`src/rtl/ifetch_miss_sequencer.sv`:
```
// Instruction-side L1 miss tracker: one entry per thread, round-robin L2 fill issue, wake-up on fill completion.
// Build option IFETCH_MISS_MERGE_EN: merge same-line misses and fold a miss that hits a completing fill into its wake set.
module ifetch_miss_sequencer #(
  parameter int unsigned NUM_THREADS     = 4,
  parameter int unsigned LINE_ADDR_WIDTH = 26,
  localparam int unsigned TW = (NUM_THREADS > 1) ? $clog2(NUM_THREADS) : 1
) (
  input  logic                       clk,
  input  logic                       reset,
  input  logic                       miss_en,
  input  logic [LINE_ADDR_WIDTH-1:0] miss_line_addr,
  input  logic [TW-1:0]              miss_thread_idx,
  output logic                       l2_req_valid,
  output logic [LINE_ADDR_WIDTH-1:0] l2_req_line_addr,
  output logic [TW-1:0]              l2_req_entry,
  input  logic                       l2_req_ready,
  input  logic                       l2_resp_valid,
  input  logic [TW-1:0]              l2_resp_entry,
  output logic [NUM_THREADS-1:0]     wake_en,
  output logic [NUM_THREADS-1:0]     miss_pending
);

  typedef enum logic [1:0] {
    ENTRY_IDLE,
    ENTRY_PENDING,
    ENTRY_ISSUED
  } entry_state_e;

  entry_state_e               state_q   [NUM_THREADS];
  entry_state_e               state_d   [NUM_THREADS];
  logic [LINE_ADDR_WIDTH-1:0] line_q    [NUM_THREADS];
  logic [LINE_ADDR_WIDTH-1:0] line_d    [NUM_THREADS];
  logic [NUM_THREADS-1:0]     waiters_q [NUM_THREADS];
  logic [NUM_THREADS-1:0]     waiters_d [NUM_THREADS];

  logic [TW-1:0]              ptr_q, ptr_d;
  logic                       req_valid_q, req_valid_d;
  logic [TW-1:0]              req_entry_q, req_entry_d;
  logic [LINE_ADDR_WIDTH-1:0] req_line_q, req_line_d;
  logic [NUM_THREADS-1:0]     wake_q, wake_d;

  logic                       accept;
  logic                       hit;
  logic [TW-1:0]              hit_idx;
  logic [TW-1:0]              cand;

  always_ff @(posedge clk or negedge reset) begin
    if (!reset) begin
      for (int unsigned i = 0; i < NUM_THREADS; i++) begin
        state_q[i]   <= ENTRY_IDLE;
        line_q[i]    <= '0;
        waiters_q[i] <= '0;
      end
      ptr_q       <= '0;
      req_valid_q <= 1'b0;
      req_entry_q <= '0;
      req_line_q  <= '0;
      wake_q      <= '0;
    end else begin
      state_q     <= state_d;
      line_q      <= line_d;
      waiters_q   <= waiters_d;
      ptr_q       <= ptr_d;
      req_valid_q <= req_valid_d;
      req_entry_q <= req_entry_d;
      req_line_q  <= req_line_d;
      wake_q      <= wake_d;
    end
  end

  always_comb begin
    state_d     = state_q;
    line_d      = line_q;
    waiters_d   = waiters_q;
    ptr_d       = ptr_q;
    req_valid_d = req_valid_q;
    req_entry_d = req_entry_q;
    req_line_d  = req_line_q;
    wake_d      = '0;
    hit         = 1'b0;
    hit_idx     = '0;
    cand        = '0;
    accept      = req_valid_q && l2_req_ready;

`ifdef IFETCH_MISS_MERGE_EN
    for (int unsigned i = 0; i < NUM_THREADS; i++) begin
      if (state_q[i] != ENTRY_IDLE && line_q[i] == miss_line_addr) begin
        hit     = 1'b1;
        hit_idx = TW'(i);
      end
    end
`endif

    if (accept) begin
      state_d[req_entry_q] = ENTRY_ISSUED;
      ptr_d = (req_entry_q == TW'(NUM_THREADS - 1)) ? '0 : req_entry_q + TW'(1);
    end

    if (l2_resp_valid) begin
      wake_d                   = waiters_q[l2_resp_entry];
      state_d[l2_resp_entry]   = ENTRY_IDLE;
      waiters_d[l2_resp_entry] = '0;
    end

    // A miss hitting the line being filled right now is woken with the fill instead of queued.
    if (miss_en) begin
      if (hit && l2_resp_valid && hit_idx == l2_resp_entry) begin
        wake_d[miss_thread_idx] = 1'b1;
      end else if (hit) begin
        waiters_d[hit_idx][miss_thread_idx] = 1'b1;
      end else begin
        state_d[miss_thread_idx]   = ENTRY_PENDING;
        line_d[miss_thread_idx]    = miss_line_addr;
        waiters_d[miss_thread_idx] = NUM_THREADS'(1) << miss_thread_idx;
      end
    end

    // Reload the request register from post-update state so back-to-back issue is possible.
    if (!req_valid_q || accept) begin
      req_valid_d = 1'b0;
      req_entry_d = '0;
      req_line_d  = '0;
      for (int unsigned k = 0; k < NUM_THREADS; k++) begin
        cand = TW'((32'(ptr_d) + k) % NUM_THREADS);
        if (!req_valid_d && state_d[cand] == ENTRY_PENDING) begin
          req_valid_d = 1'b1;
          req_entry_d = cand;
          req_line_d  = line_d[cand];
        end
      end
    end
  end

  always_comb begin
    l2_req_valid     = req_valid_q;
    l2_req_entry     = req_entry_q;
    l2_req_line_addr = req_line_q;
    wake_en          = wake_q;
    miss_pending     = '0;
    for (int unsigned i = 0; i < NUM_THREADS; i++) begin
      if (state_q[i] != ENTRY_IDLE) miss_pending = miss_pending | waiters_q[i];
    end
  end

  miss_thread_not_blocked: assert property (
    @(posedge clk) disable iff (!reset) miss_en |-> !miss_pending[miss_thread_idx]);

  resp_entry_issued: assert property (
    @(posedge clk) disable iff (!reset) l2_resp_valid |-> state_q[l2_resp_entry] == ENTRY_ISSUED);

endmodule

```
`config.mk`:
```
export PLATFORM = ihp-sg13g2
export DESIGN_NAME = ifetch_miss_sequencer
export DESIGN_NICKNAME = d
export VERILOG_FILES = /design/src/rtl/ifetch_miss_sequencer.sv
export SDC_FILE = /design/constraint.sdc
export NUM_CORES = 1
export LEC_CHECK = 0
export ABC_AREA = 1
export BUFFER_PORTS_ARGS = -buffer_cell sg13g2_buf_2
export CORE_AREA = 20 20 226 229
export CTS_CLUSTER_SIZE = 6
export DETAILED_ROUTE_END_ITERATION = 7
export DIE_AREA = 0 0 246 249
export SYNTH_ARGS = -nofsm -noshare
export SYNTH_HDL_FRONTEND = slang
export SYNTH_SLANG_ARGS = --single-unit
```
`constraint.sdc`:
```
create_clock -name clk -period 2.1 [get_ports clk]
set_input_delay 0.315 -clock clk [delete_from_list [all_inputs] [get_ports clk]]
set_output_delay 0.315 -clock clk [all_outputs]
set_load 0.1 [all_outputs]
```
==> impl_metrics.py, run 1 <==
metrics = {
    "timing": {
        "drv_fanout": 1,
        "finalSetupViolCount": 0,
        "rsz0062_at_grt": "false",
        "finalSetupTns_ns": 0,
        "worst_slew_pin_slew_ns": 0.265,
        "hold_violations": 0,
        "fmax_mhz": 527,
        "finalCritPeriodShare_pct": 90.4,
        "final_max_slew_viol_count": 0,
        "finalCriticalPeriod_ns": 1.90,
        "clock_skew_ns": 0.0102,
        "slew-limit-headroom_pct": 89.4,
    },
    "finish": {
        "fin_util_pct": 48.2,
        "nets": 1534,
        "syn_to_final_growth_pct": 14.5,
        "instances_no_fill": 1500,
        "antennaDiodeCount": 0,
        "drive_gt1_share_pct": 16.5,
    },
    "detailed_routing": {
        "vias": 8822,
        "routed_wirelength_mm": 36.6,
        "drtAntennaViolNets": 0,
        "drt_pass1_iterations": 4,
        "route.detailed.drc": 0,
        "post_drt_wl_per_cell_um": 24.4,
        "drt_iter0_markers": 374,
        "viasPerCell": 5.88,
    },
    "logic_synthesis": {
        "synth_area_leaders": "dfrbpq_1, nand2_1, o21ai_1",
        "synth_top_area_cell": "dfrbpq_1",
        "synth.most_common_cell": "nand2_1",
        "synth_top_area_share_pct": 45.3,
        "synth_cells": 1286,
        "yosys.cell_types.count": 28,
        "syn_avg_cell_area_um2": 13.7,
        "synth-seq-area-share_pct": 45.3,
        "ys_warn_count": 1,
        "ys_ff_latch": 163,
        "synthesis.nets": 1321,
        "yosys-top-cells-count": "nand2_1, o21ai_1, dfrbpq_1",
        "ys.flop_type": "dfrbpq_1",
        "netlist_area_um2": 17600,
    },
    "global_routing": {
        "grt_max_degree": 17,
        "grt_pass1_wl_mm": 57.9,
        "overflow": 0,
        "track_usage_pct": 7.98,
        "grt_pass1_vias": 8849,
        "antenna_found_initial": 0,
    },
    "floorplan": {
        "row_count": 54,
        "start_util_pct": 42.1,
        "die_area_um2": 61300,
        "design.core.area_um2": 41900,
        "die_h_um": 249,
        "io_pins": 72,
        "nWellTaps": 0,
        "die_x_um": 246,
    },
    "power": {
        "power_mw": 15.6,
        "ir_worst_vdd_mv": 43.2,
        "switchingPower_mw": 5.97,
        "power.density_nw_per_um2": 770,
        "p_int_mw": 9.59,
        "comb_power_share_pct": 44.8,
        "power.leakage_nw": 1460,
        "p_seq_share_pct": 34.0,
        "clockPowerShare_pct": 21.3,
        "switching_share_pct": 38.3,
    },
    "cts": {
        "cts-root-buf": "buf_8",
        "htreeDepth": 5,
        "hold_buffers": 0,
        "cts_sinks": 163,
        "cts_made_buffers": 49,
        "post-cts-setup-buffers": 0,
        "clk_pin_slew_worst_paths_ns": 0.03,
        "clkLatencyLatePin_ns": 0.37,
        "clock_path_buffers": 3,
        "cts_tree": "done",
        "ctsResizeCount": 0,
    },
    "critical_path": {
        "reg2reg_to": "l2_req_line_addr[16]",
        "crit_fanout": 8,
        "crit_type": "register to register",
        "startpoint_type": "register",
        "r2r-start": "l2_req_valid",
        "crit_required_ns": 2.35,
        "r2r_setup_slack_ns": 0.20,
        "arrival_ns": 2.15,
        "rr_worst_depth": 12,
        "crit_path_end_kind": "register",
    },
    "hold_path": {
        "hp-class": "input pin to register",
        "hold-path-cell-count": 3,
        "worstHoldStart": "miss_line_addr[23]",
        "min_to": "line_q[49]",
    },
    "status": {
        "violations": "max-fanout violations",
        "status": "finished, violations left",
    },
    "placement": {
        "numPortBuffers": 71,
        "hpwl_mm": 28.0,
        "gp_congestion": 0.521,
        "dp.cells": 1448,
    },
    "run": {
        "max_cap_violations": 0,
    },
}
-- per-stage QoR --
stage               area, um2  setup slack [ns]  hold WS, ns
floorplan               17600             0.149        0.266
global placement        18700            0.0740        0.282
detailed placement      18700            0.0508        0.284
CTS                     20200             0.157        0.178
global route            20200           0.00653        0.200
finish                  20200             0.201        0.217
-- cells in the final DEF, fill, tap and decap left out, types with 10 or more instances in the layout --
cell and count:
a21oi_1 56, buf_1 146, buf_16 16, buf_2 94, buf_8 37, dfrbpq_1 163, inv_1 113, nand2_1 355
nand2_2 10, nand2b_1 29, nand3_1 53, nor2_1 74, nor2_2 23, nor2b_1 24, nor2b_2 40, nor3_2 20
o21ai_1 217
-- cells by family (layout without fill, tap and decap cells) --
group,count (synthesis),count (layout),synth area share (%)
XOR/XNOR,1,1,0.0823
buffers and inverters,198,412,9.29
flip-flops,163,163,45.3
AO/OA/AOI/OAI,285,285,14.9
AND/OR/NAND/NOR,639,639,30.4
-- state kept, by name, summed over array words and instances, names as in the netlist --
signal            cells
l2_req_valid          1
ptr_q                 2
waiters_q            16
l2_req_line_addr     26
l2_req_entry          2
wake_en               4
line_q              104
state_q               8
-- final cells by class --
class	count	area, um2
multi-input combinational	925	8020
timing repair buffer	247	2050
clock inverter	3	16.3
clock buffer	49	1500
inverter	113	624
fill	2555	21700
sequential	163	7990
-- worst max-delay path by stage --
stage | from | to | slack, ns | cells past startpoint
after floorplan | l2_req_valid | l2_req_line_addr[16] | 0.15 | 16
after global placement | miss_en | l2_req_line_addr[14] | 0.07 | 16
after detailed placement | l2_req_ready | l2_req_line_addr[16] | 0.05 | 13
after CTS | l2_req_valid | l2_req_line_addr[16] | 0.16 | 12
after global routing | l2_req_entry[1] | l2_req_line_addr[25] | 0.007 | 14
final | l2_req_valid | l2_req_line_addr[16] | 0.20 | 12
-- worst max-delay path: stages, from the launching register on --
cell      delay [ns]
dfrbpq_1        0.22
nand2_2         0.12
a21oi_2         0.21
inv_2           0.15
nand3_1         0.09
nand3_1         0.11
nand2_2         0.12
nand3_1         0.12
nand2_2         0.13
buf_1           0.24
nand2_1         0.10
nor2b_2         0.11
nor2b_2         0.04
-- power groups by stage --
| stage | combinational (mW) | clock, mW | sequential (mW) |
|---|---|---|---|
| final | 6.97 | 3.31 | 5.28 |
| after floorplan | 4.88 | 0 | 6.19 |
| after global placement | 6.81 | 0 | 5.32 |
| after detailed placement | 6.93 | 0 | 5.32 |
| after global routing | 7.64 | 3.47 | 5.34 |
| after CTS | 6.98 | 3.33 | 5.29 |
-- metal layers --
layer	track usage, %	up-vias	routed length, um
Metal1	-	4668	-
Metal3	13.1	189	16800
Metal2	19.5	3965	18700
Metal5	0	-	0
Metal4	0	0	1070
Power figures use the tool's default switching activity.
==> run 2: changes to the inputs <==
--- a/config.mk
+++ b/config.mk
@@ -7,10 +7,10 @@
 export LEC_CHECK = 0
 export ABC_AREA = 1
 export BUFFER_PORTS_ARGS = -buffer_cell sg13g2_buf_2
-export CORE_AREA = 20 20 226 229
+export CORE_AREA = 20 20 219 222
 export CTS_CLUSTER_SIZE = 6
 export DETAILED_ROUTE_END_ITERATION = 7
-export DIE_AREA = 0 0 246 249
+export DIE_AREA = 0 0 239 242
 export SYNTH_ARGS = -nofsm -noshare
 export SYNTH_HDL_FRONTEND = slang
 export SYNTH_SLANG_ARGS = --single-unit
==> run 2 against run 1 <==
Effect of this change: the flow still finishes with violations (max-fanout violations); power rose by 1.0%; die area shrank 5.6%; critical path type unchanged; highest routed layer is now Metal5; non-clock buffer count rose by 9; worst hold slack worse by 0.0088 ns; final area rose by 0.91%; clock-buffer cell count unchanged; largest cell class unchanged; sequential cell count unchanged; core utilization grew 4.0 points.
==> impl_metrics.py, run 2 (synthesis gave the netlist of run 1 again) <==
metrics = {
    "global_routing": {
        "overflow": 0,
        "grt_pass1_vias": 9061,
        "grt_pass1_wl_mm": 57.4,
        "antenna_found_initial": 0,
        "grt_max_degree": 17,
        "track_usage_pct": 8.34,
    },
    "critical_path": {
        "cp_cell_sequence": "nand2_2 > nor2b_2 > nand2_2 > nand3_1 > xnor2_1 > buf_1 > nand3_1 > o21ai_1 > buf_2 > buf_4 > nor3_2 > nor2_2 > nand2_1 > nor2b_2 > nor2b_2",
        "startpoint_type": "register",
        "crit_top_cell": "nor2b_2",
        "r2r_setup_slack_ns": 0.17,
        "crit_path_end_kind": "register",
        "slowest_delay_ns": 0.23,
        "crit_required_ns": 2.35,
        "critPathTopFamily": "simple AND/OR/NAND/NOR gates",
        "crit_fanout": 8,
        "critPathBufInv": 3,
        "critPathSlowestCell": "dfrbpq_1",
        "crit_type": "register to register",
        "arrival_ns": 2.18,
    },
    "cts": {
        "clkLatencyLatePin_ns": 0.37,
        "clk_pin_slew_worst_paths_ns": 0.03,
        "cts_tree": "done",
        "cts_made_buffers": 49,
        "cts_sinks": 163,
        "clock_path_buffers": 3,
        "htreeDepth": 5,
        "cts-root-buf": "buf_8",
    },
    "power": {
        "switching_share_pct": 38.0,
        "comb_power_share_pct": 45.2,
        "clockPowerShare_pct": 21.1,
        "power.density_nw_per_um2": 771,
        "switchingPower_mw": 5.97,
        "ir_worst_vdd_mv": 26.0,
        "p_seq_share_pct": 33.7,
        "power.leakage_nw": 1270,
        "p_int_mw": 9.74,
    },
    "finish": {
        "top_register": "line_q",
        "drive_gt1_share_pct": 17.2,
        "instances_no_fill": 1509,
        "nets": 1543,
        "fin_util_pct": 52.2,
        "antennaDiodeCount": 0,
        "largest_reg_flops": 104,
        "final_area_um2": 20400,
        "mostFrequentLayoutCell": "nand2_1",
        "final_cell_mix": "nand2_1, o21ai_1, dfrbpq_1",
        "syn_to_final_growth_pct": 15.5,
    },
    "timing": {
        "fmax_mhz": 518,
        "finalCritPeriodShare_pct": 91.9,
        "worst_slew_pin_slew_ns": 0.344,
        "finalSetupTns_ns": 0,
        "drv_fanout": 1,
        "clock_skew_ns": 0.00610,
        "finalCriticalPeriod_ns": 1.93,
        "final_max_slew_viol_count": 0,
        "hold_slack_ns": 0.208,
        "hold_violations": 0,
        "slew-limit-headroom_pct": 86.3,
        "finalSetupViolCount": 0,
    },
    "detailed_routing": {
        "wl_metal4_um": 819,
        "post_drt_wl_per_cell_um": 24.2,
        "viasPerCell": 5.84,
        "route.detailed.drc": 0,
        "drtAntennaViolNets": 0,
        "drt_pass1_iterations": 4,
        "top_layer_used": "Metal5",
        "metal2Wirelength_mm": 18.6,
        "vias": 8810,
        "drt_iter0_markers": 365,
        "routed_wirelength_mm": 36.6,
        "route.metal3.wl_mm": 17.1,
    },
    "floorplan": {
        "die_area_um2": 57800,
        "die_h_um": 242,
        "io_pins": 72,
        "start_util_pct": 45.2,
        "row_count": 52,
        "design.core.area_um2": 39100,
        "die_x_um": 239,
        "nWellTaps": 0,
    },
    "placement": {
        "dpl-instance-area_um2": 18800,
        "gp_congestion": 0.489,
        "numPortBuffers": 71,
        "dp.cells": 1455,
        "hpwl_mm": 27.8,
    },
    "status": {
        "status": "finished, violations left",
        "violations": "max-fanout violations",
    },
    "hold_path": {
        "hp-class": "input pin to register",
    },
    "run": {
        "max_cap_violations": 0,
    },
}
run 2: cell count changes in the layout (fill, tap and decap cells not counted):
cell   before  now
buf_8      37   41
buf_4       3   10
buf_1     146  143
buf_2      94   95
run 2: per-layer routing:
layer   vias up  track usage [%]
Metal2     3966             19.8
Metal1     4678                -
Metal5        -                0
Metal3      162             14.1
Metal4        4            0.106
run 2: final timing paths:
kind	start	endpoint	depth (start not counted)
worst max-delay path	l2_req_valid	l2_req_line_addr[20]	15
worst min-delay path	miss_line_addr[16]	line_q[42]	3
worst max register to register	l2_req_valid	l2_req_line_addr[20]	15
worst min register to register	waiters_q[4]	waiters_q[4]	1
max in group asynchronous	reset	l2_req_line_addr[3]	4
min in group asynchronous	reset	line_q[68]	2
run 2: metrics by stage:
step	worst slack [ns]	total power, mW
final	0.171	15.7
after detailed placement	-0.0330	12.4
after global routing	-0.00972	16.6
after floorplan	0.149	11.1
after global placement	0.0228	12.2
after CTS	0.129	15.7
run 2: what timing repair did:
item                       CTS  global route
resized for setup            0             4
hold buffers                 0             0
setup buffers                0             2
setup endpoints to repair    0            11
run 2: power by group through the flow:
stage	Clock (mW)	Combinational, mW	Sequential [mW]
finish	3.32	7.11	5.29
global placement	0	6.92	5.32
detailed placement	0	7.03	5.32
CTS	3.35	7.07	5.30
floorplan	0	4.88	6.19
global route	3.48	7.76	5.34
run 2: worst min-delay path, cell delays in order:
cell and delay (ns):
buf_2 0.06, inv_1 0.07, o21ai_1 0.10
run 2: final cells by class:
type,count,area [um2]
multi-input combinational,925,8020
inverter,113,624
clock inverter,3,16.3
clock buffer,49,1500
sequential,163,7990
fill,2330,18700
timing repair buffer,256,2230
==> run 3: changes to the inputs <==
--- a/config.mk
+++ b/config.mk
@@ -5,12 +5,12 @@
 export SDC_FILE = /design/constraint.sdc
 export NUM_CORES = 1
 export LEC_CHECK = 0
-export ABC_AREA = 1
+export ABC_AREA = 0
 export BUFFER_PORTS_ARGS = -buffer_cell sg13g2_buf_2
-export CORE_AREA = 20 20 219 222
+export CORE_AREA = 20 20 208 211
 export CTS_CLUSTER_SIZE = 6
 export DETAILED_ROUTE_END_ITERATION = 7
-export DIE_AREA = 0 0 239 242
+export DIE_AREA = 0 0 228 231
 export SYNTH_ARGS = -nofsm -noshare
 export SYNTH_HDL_FRONTEND = slang
 export SYNTH_SLANG_ARGS = --single-unit
==> run 3 against run 2 <==
Effect of this change: the run still ends with max-fanout violations unresolved; power is 18% lower; via count down 23%; routed wire length shrank 12%; synthesized area fell by 11%; first-iteration DRC count down 14%; largest power group is now registers; highest routed layer unchanged.
==> impl_metrics.py, run 3 <==
metrics = {
    "logic_synthesis": {
        "synth_comb_area_leader": "compound AO/OA/AOI/OAI gates",
        "netlist_area_um2": 15700,
        "ys_warn_count": 1,
        "synth_xor_area_share_pct": 0.185,
        "yosys.cell_types.count": 41,
        "synth-seq-area-share_pct": 50.9,
        "synthMuxAreaShare_pct": 11.0,
        "synth_area_leaders": "dfrbpq_1, mux2_2, a22oi_1",
        "synth_compound_area_share_pct": 15.7,
        "synthesis.nets": 862,
        "synth_cells": 827,
        "synth_top_area_share_pct": 50.9,
        "yosys.area_share.simple_pct": 13.0,
        "ys.flop_type": "dfrbpq_1",
        "synth_top_area_cell": "dfrbpq_1",
        "ys_ff_latch": 163,
        "synth.most_common_cell": "dfrbpq_1",
        "yosys-top-cells-count": "dfrbpq_1, a22oi_1, a21o_1",
        "syn_avg_cell_area_um2": 19.0,
    },
    "timing": {
        "worst_slew_pin_slew_ns": 0.376,
        "hold_violations": 0,
        "clock_skew_ns": 0.00828,
        "drv_fanout": 1,
        "rsz0062_at_grt": "false",
        "finalSetupViolCount": 0,
        "layout_setup_ws_ns": 0.186,
        "finalCritPeriodShare_pct": 91.1,
        "final_max_slew_viol_count": 0,
        "slew-limit-headroom_pct": 85.0,
        "hold_slack_ns": 0.186,
        "finalSetupTns_ns": 0,
        "finalCriticalPeriod_ns": 1.91,
        "fmax_mhz": 523,
    },
    "placement": {
        "dpl_worst_slack_ns": 0.120,
        "gp_congestion": 0.493,
        "numPortBuffers": 71,
        "dp.cells": 946,
        "hpwl_mm": 24.3,
    },
    "critical_path": {
        "startpoint_type": "register",
        "slowest_delay_ns": 0.29,
        "cp_cell_sequence": "and3_2 > a21oi_1 > a21o_1 > buf_1 > buf_1 > nor3_1 > nor3_1 > a21o_1 > a22oi_1 > a22oi_1",
        "crit_required_ns": 2.33,
        "reg2reg_to": "l2_req_line_addr[17]",
        "crit_fanout": 8,
        "crit_path_end_kind": "register",
        "arrival_ns": 2.15,
        "crit_type": "register to register",
        "rr_worst_depth": 10,
        "r2r_setup_slack_ns": 0.19,
        "r2r-start": "l2_req_entry[1]",
        "critPathSlowestCell": "dfrbpq_1",
    },
    "finish": {
        "seqCellArea_um2": 7990,
        "multi_input_area_um2": 6250,
        "instances_no_fill": 998,
        "final_cell_mix": "dfrbpq_1, buf_1, a22oi_1, buf_2, inv_1",
        "n_fill_cell": 1921,
        "mostFrequentLayoutCell": "dfrbpq_1",
        "top_register": "line_q",
        "nets": 1032,
        "largest_reg_flops": 104,
        "antennaDiodeCount": 0,
        "drive_gt1_share_pct": 20.6,
        "syn_to_final_growth_pct": 12.8,
    },
    "cts": {
        "cts_tree": "done",
        "cts-root-buf": "buf_8",
        "post-cts-setup-buffers": 0,
        "hold_buffers": 0,
        "cts_sinks": 163,
        "ctsResizeCount": 0,
        "clock_path_buffers": 3,
        "cts_made_buffers": 49,
        "clk_pin_slew_worst_paths_ns": 0.03,
        "htreeDepth": 5,
        "clkLatencyLatePin_ns": 0.37,
    },
    "power": {
        "power_mw": 12.8,
        "power.leakage_nw": 1190,
        "power.density_nw_per_um2": 725,
        "ir_worst_vdd_mv": 30.7,
    },
    "hold_path": {
        "hp-class": "input pin to async pin",
    },
    "floorplan": {
        "die_h_um": 231,
        "row_count": 49,
        "io_pins": 72,
        "nWellTaps": 0,
        "start_util_pct": 45.1,
        "die_x_um": 228,
        "die_area_um2": 52700,
        "design.core.area_um2": 34800,
    },
    "run": {
        "max_cap_violations": 0,
    },
    "detailed_routing": {
        "drt_iter0_markers": 315,
        "vias": 6817,
        "routed_wirelength_mm": 32.3,
        "drt_pass1_iterations": 4,
        "drtAntennaViolNets": 0,
        "post_drt_wl_per_cell_um": 32.4,
        "viasPerCell": 6.83,
        "route.detailed.drc": 0,
    },
    "status": {
        "violations": "max-fanout violations",
        "status": "finished, violations left",
    },
    "global_routing": {
        "grt_max_degree": 17,
        "overflow": 0,
        "grt_pass1_vias": 7259,
        "antenna_found_initial": 0,
        "track_usage_pct": 8.18,
        "grt_pass1_wl_mm": 50.0,
    },
}
run 3: cells by family after synthesis:
group / Yosys count
compound gates: 225
simple gates: 217
flops: 163
buf+inv: 135
mux: 85
xor+xnor: 2
run 3: how the worst max path moves through the flow:
stage | slack (ns) | cells after the start | startpoint | endpoint
floorplan | 0.26 | 13 | l2_req_entry[0] | l2_req_line_addr[10]
global placement | 0.10 | 8 | miss_en | l2_req_line_addr[8]
detailed placement | 0.12 | 11 | l2_req_ready | l2_req_line_addr[25]
CTS | 0.18 | 10 | l2_req_entry[1] | l2_req_line_addr[17]
global route | 0.009 | 10 | l2_req_entry[1] | l2_req_line_addr[25]
finish | 0.19 | 10 | l2_req_entry[1] | l2_req_line_addr[17]
run 3: worst max-delay path, delay by kind of cell, from the launching register on:
kind / cells / cell delay, ns
AND/OR/NAND/NOR: 3 / 0.41
flip-flops: 1 / 0.29
buffers and inverters: 2 / 0.42
AO/OA/AOI/OAI: 5 / 0.65
run 3: cell type report:
type,instances,share of cell area [%]
Clock buffer,49,8.51
Clock inverter,3,0.0923
Inverter,58,1.79
Multi-Input combinational cell,529,35.3
Sequential cell,163,45.2
Timing Repair Buffer,196,9.13
run 3: per-stage QoR:
stage	instance area (um2)	util [%]
global route	17700	50.9
detailed placement	16200	46.5
global placement	16200	46.5
floorplan	15700	-
CTS	17700	50.9
finish	17700	50.9
run 3: per-layer routing:
| metal | vias up | global-route usage [%] | routed length, um |
|---|---|---|---|
| Metal2 | 3229 | 18.7 | 15700 |
| Metal4 | 5 | 0.156 | 1040 |
| Metal5 | - | 0 | 35 |
| Metal1 | 3427 | - | - |
| Metal3 | 156 | 14.3 | 15500 |
run 3: power by group:
group	switching (mW)	total [mW]	internal [mW]
sequential	0.226	5.38	5.15
clock	1.02	3.28	2.26
combinational	2.84	4.15	1.31
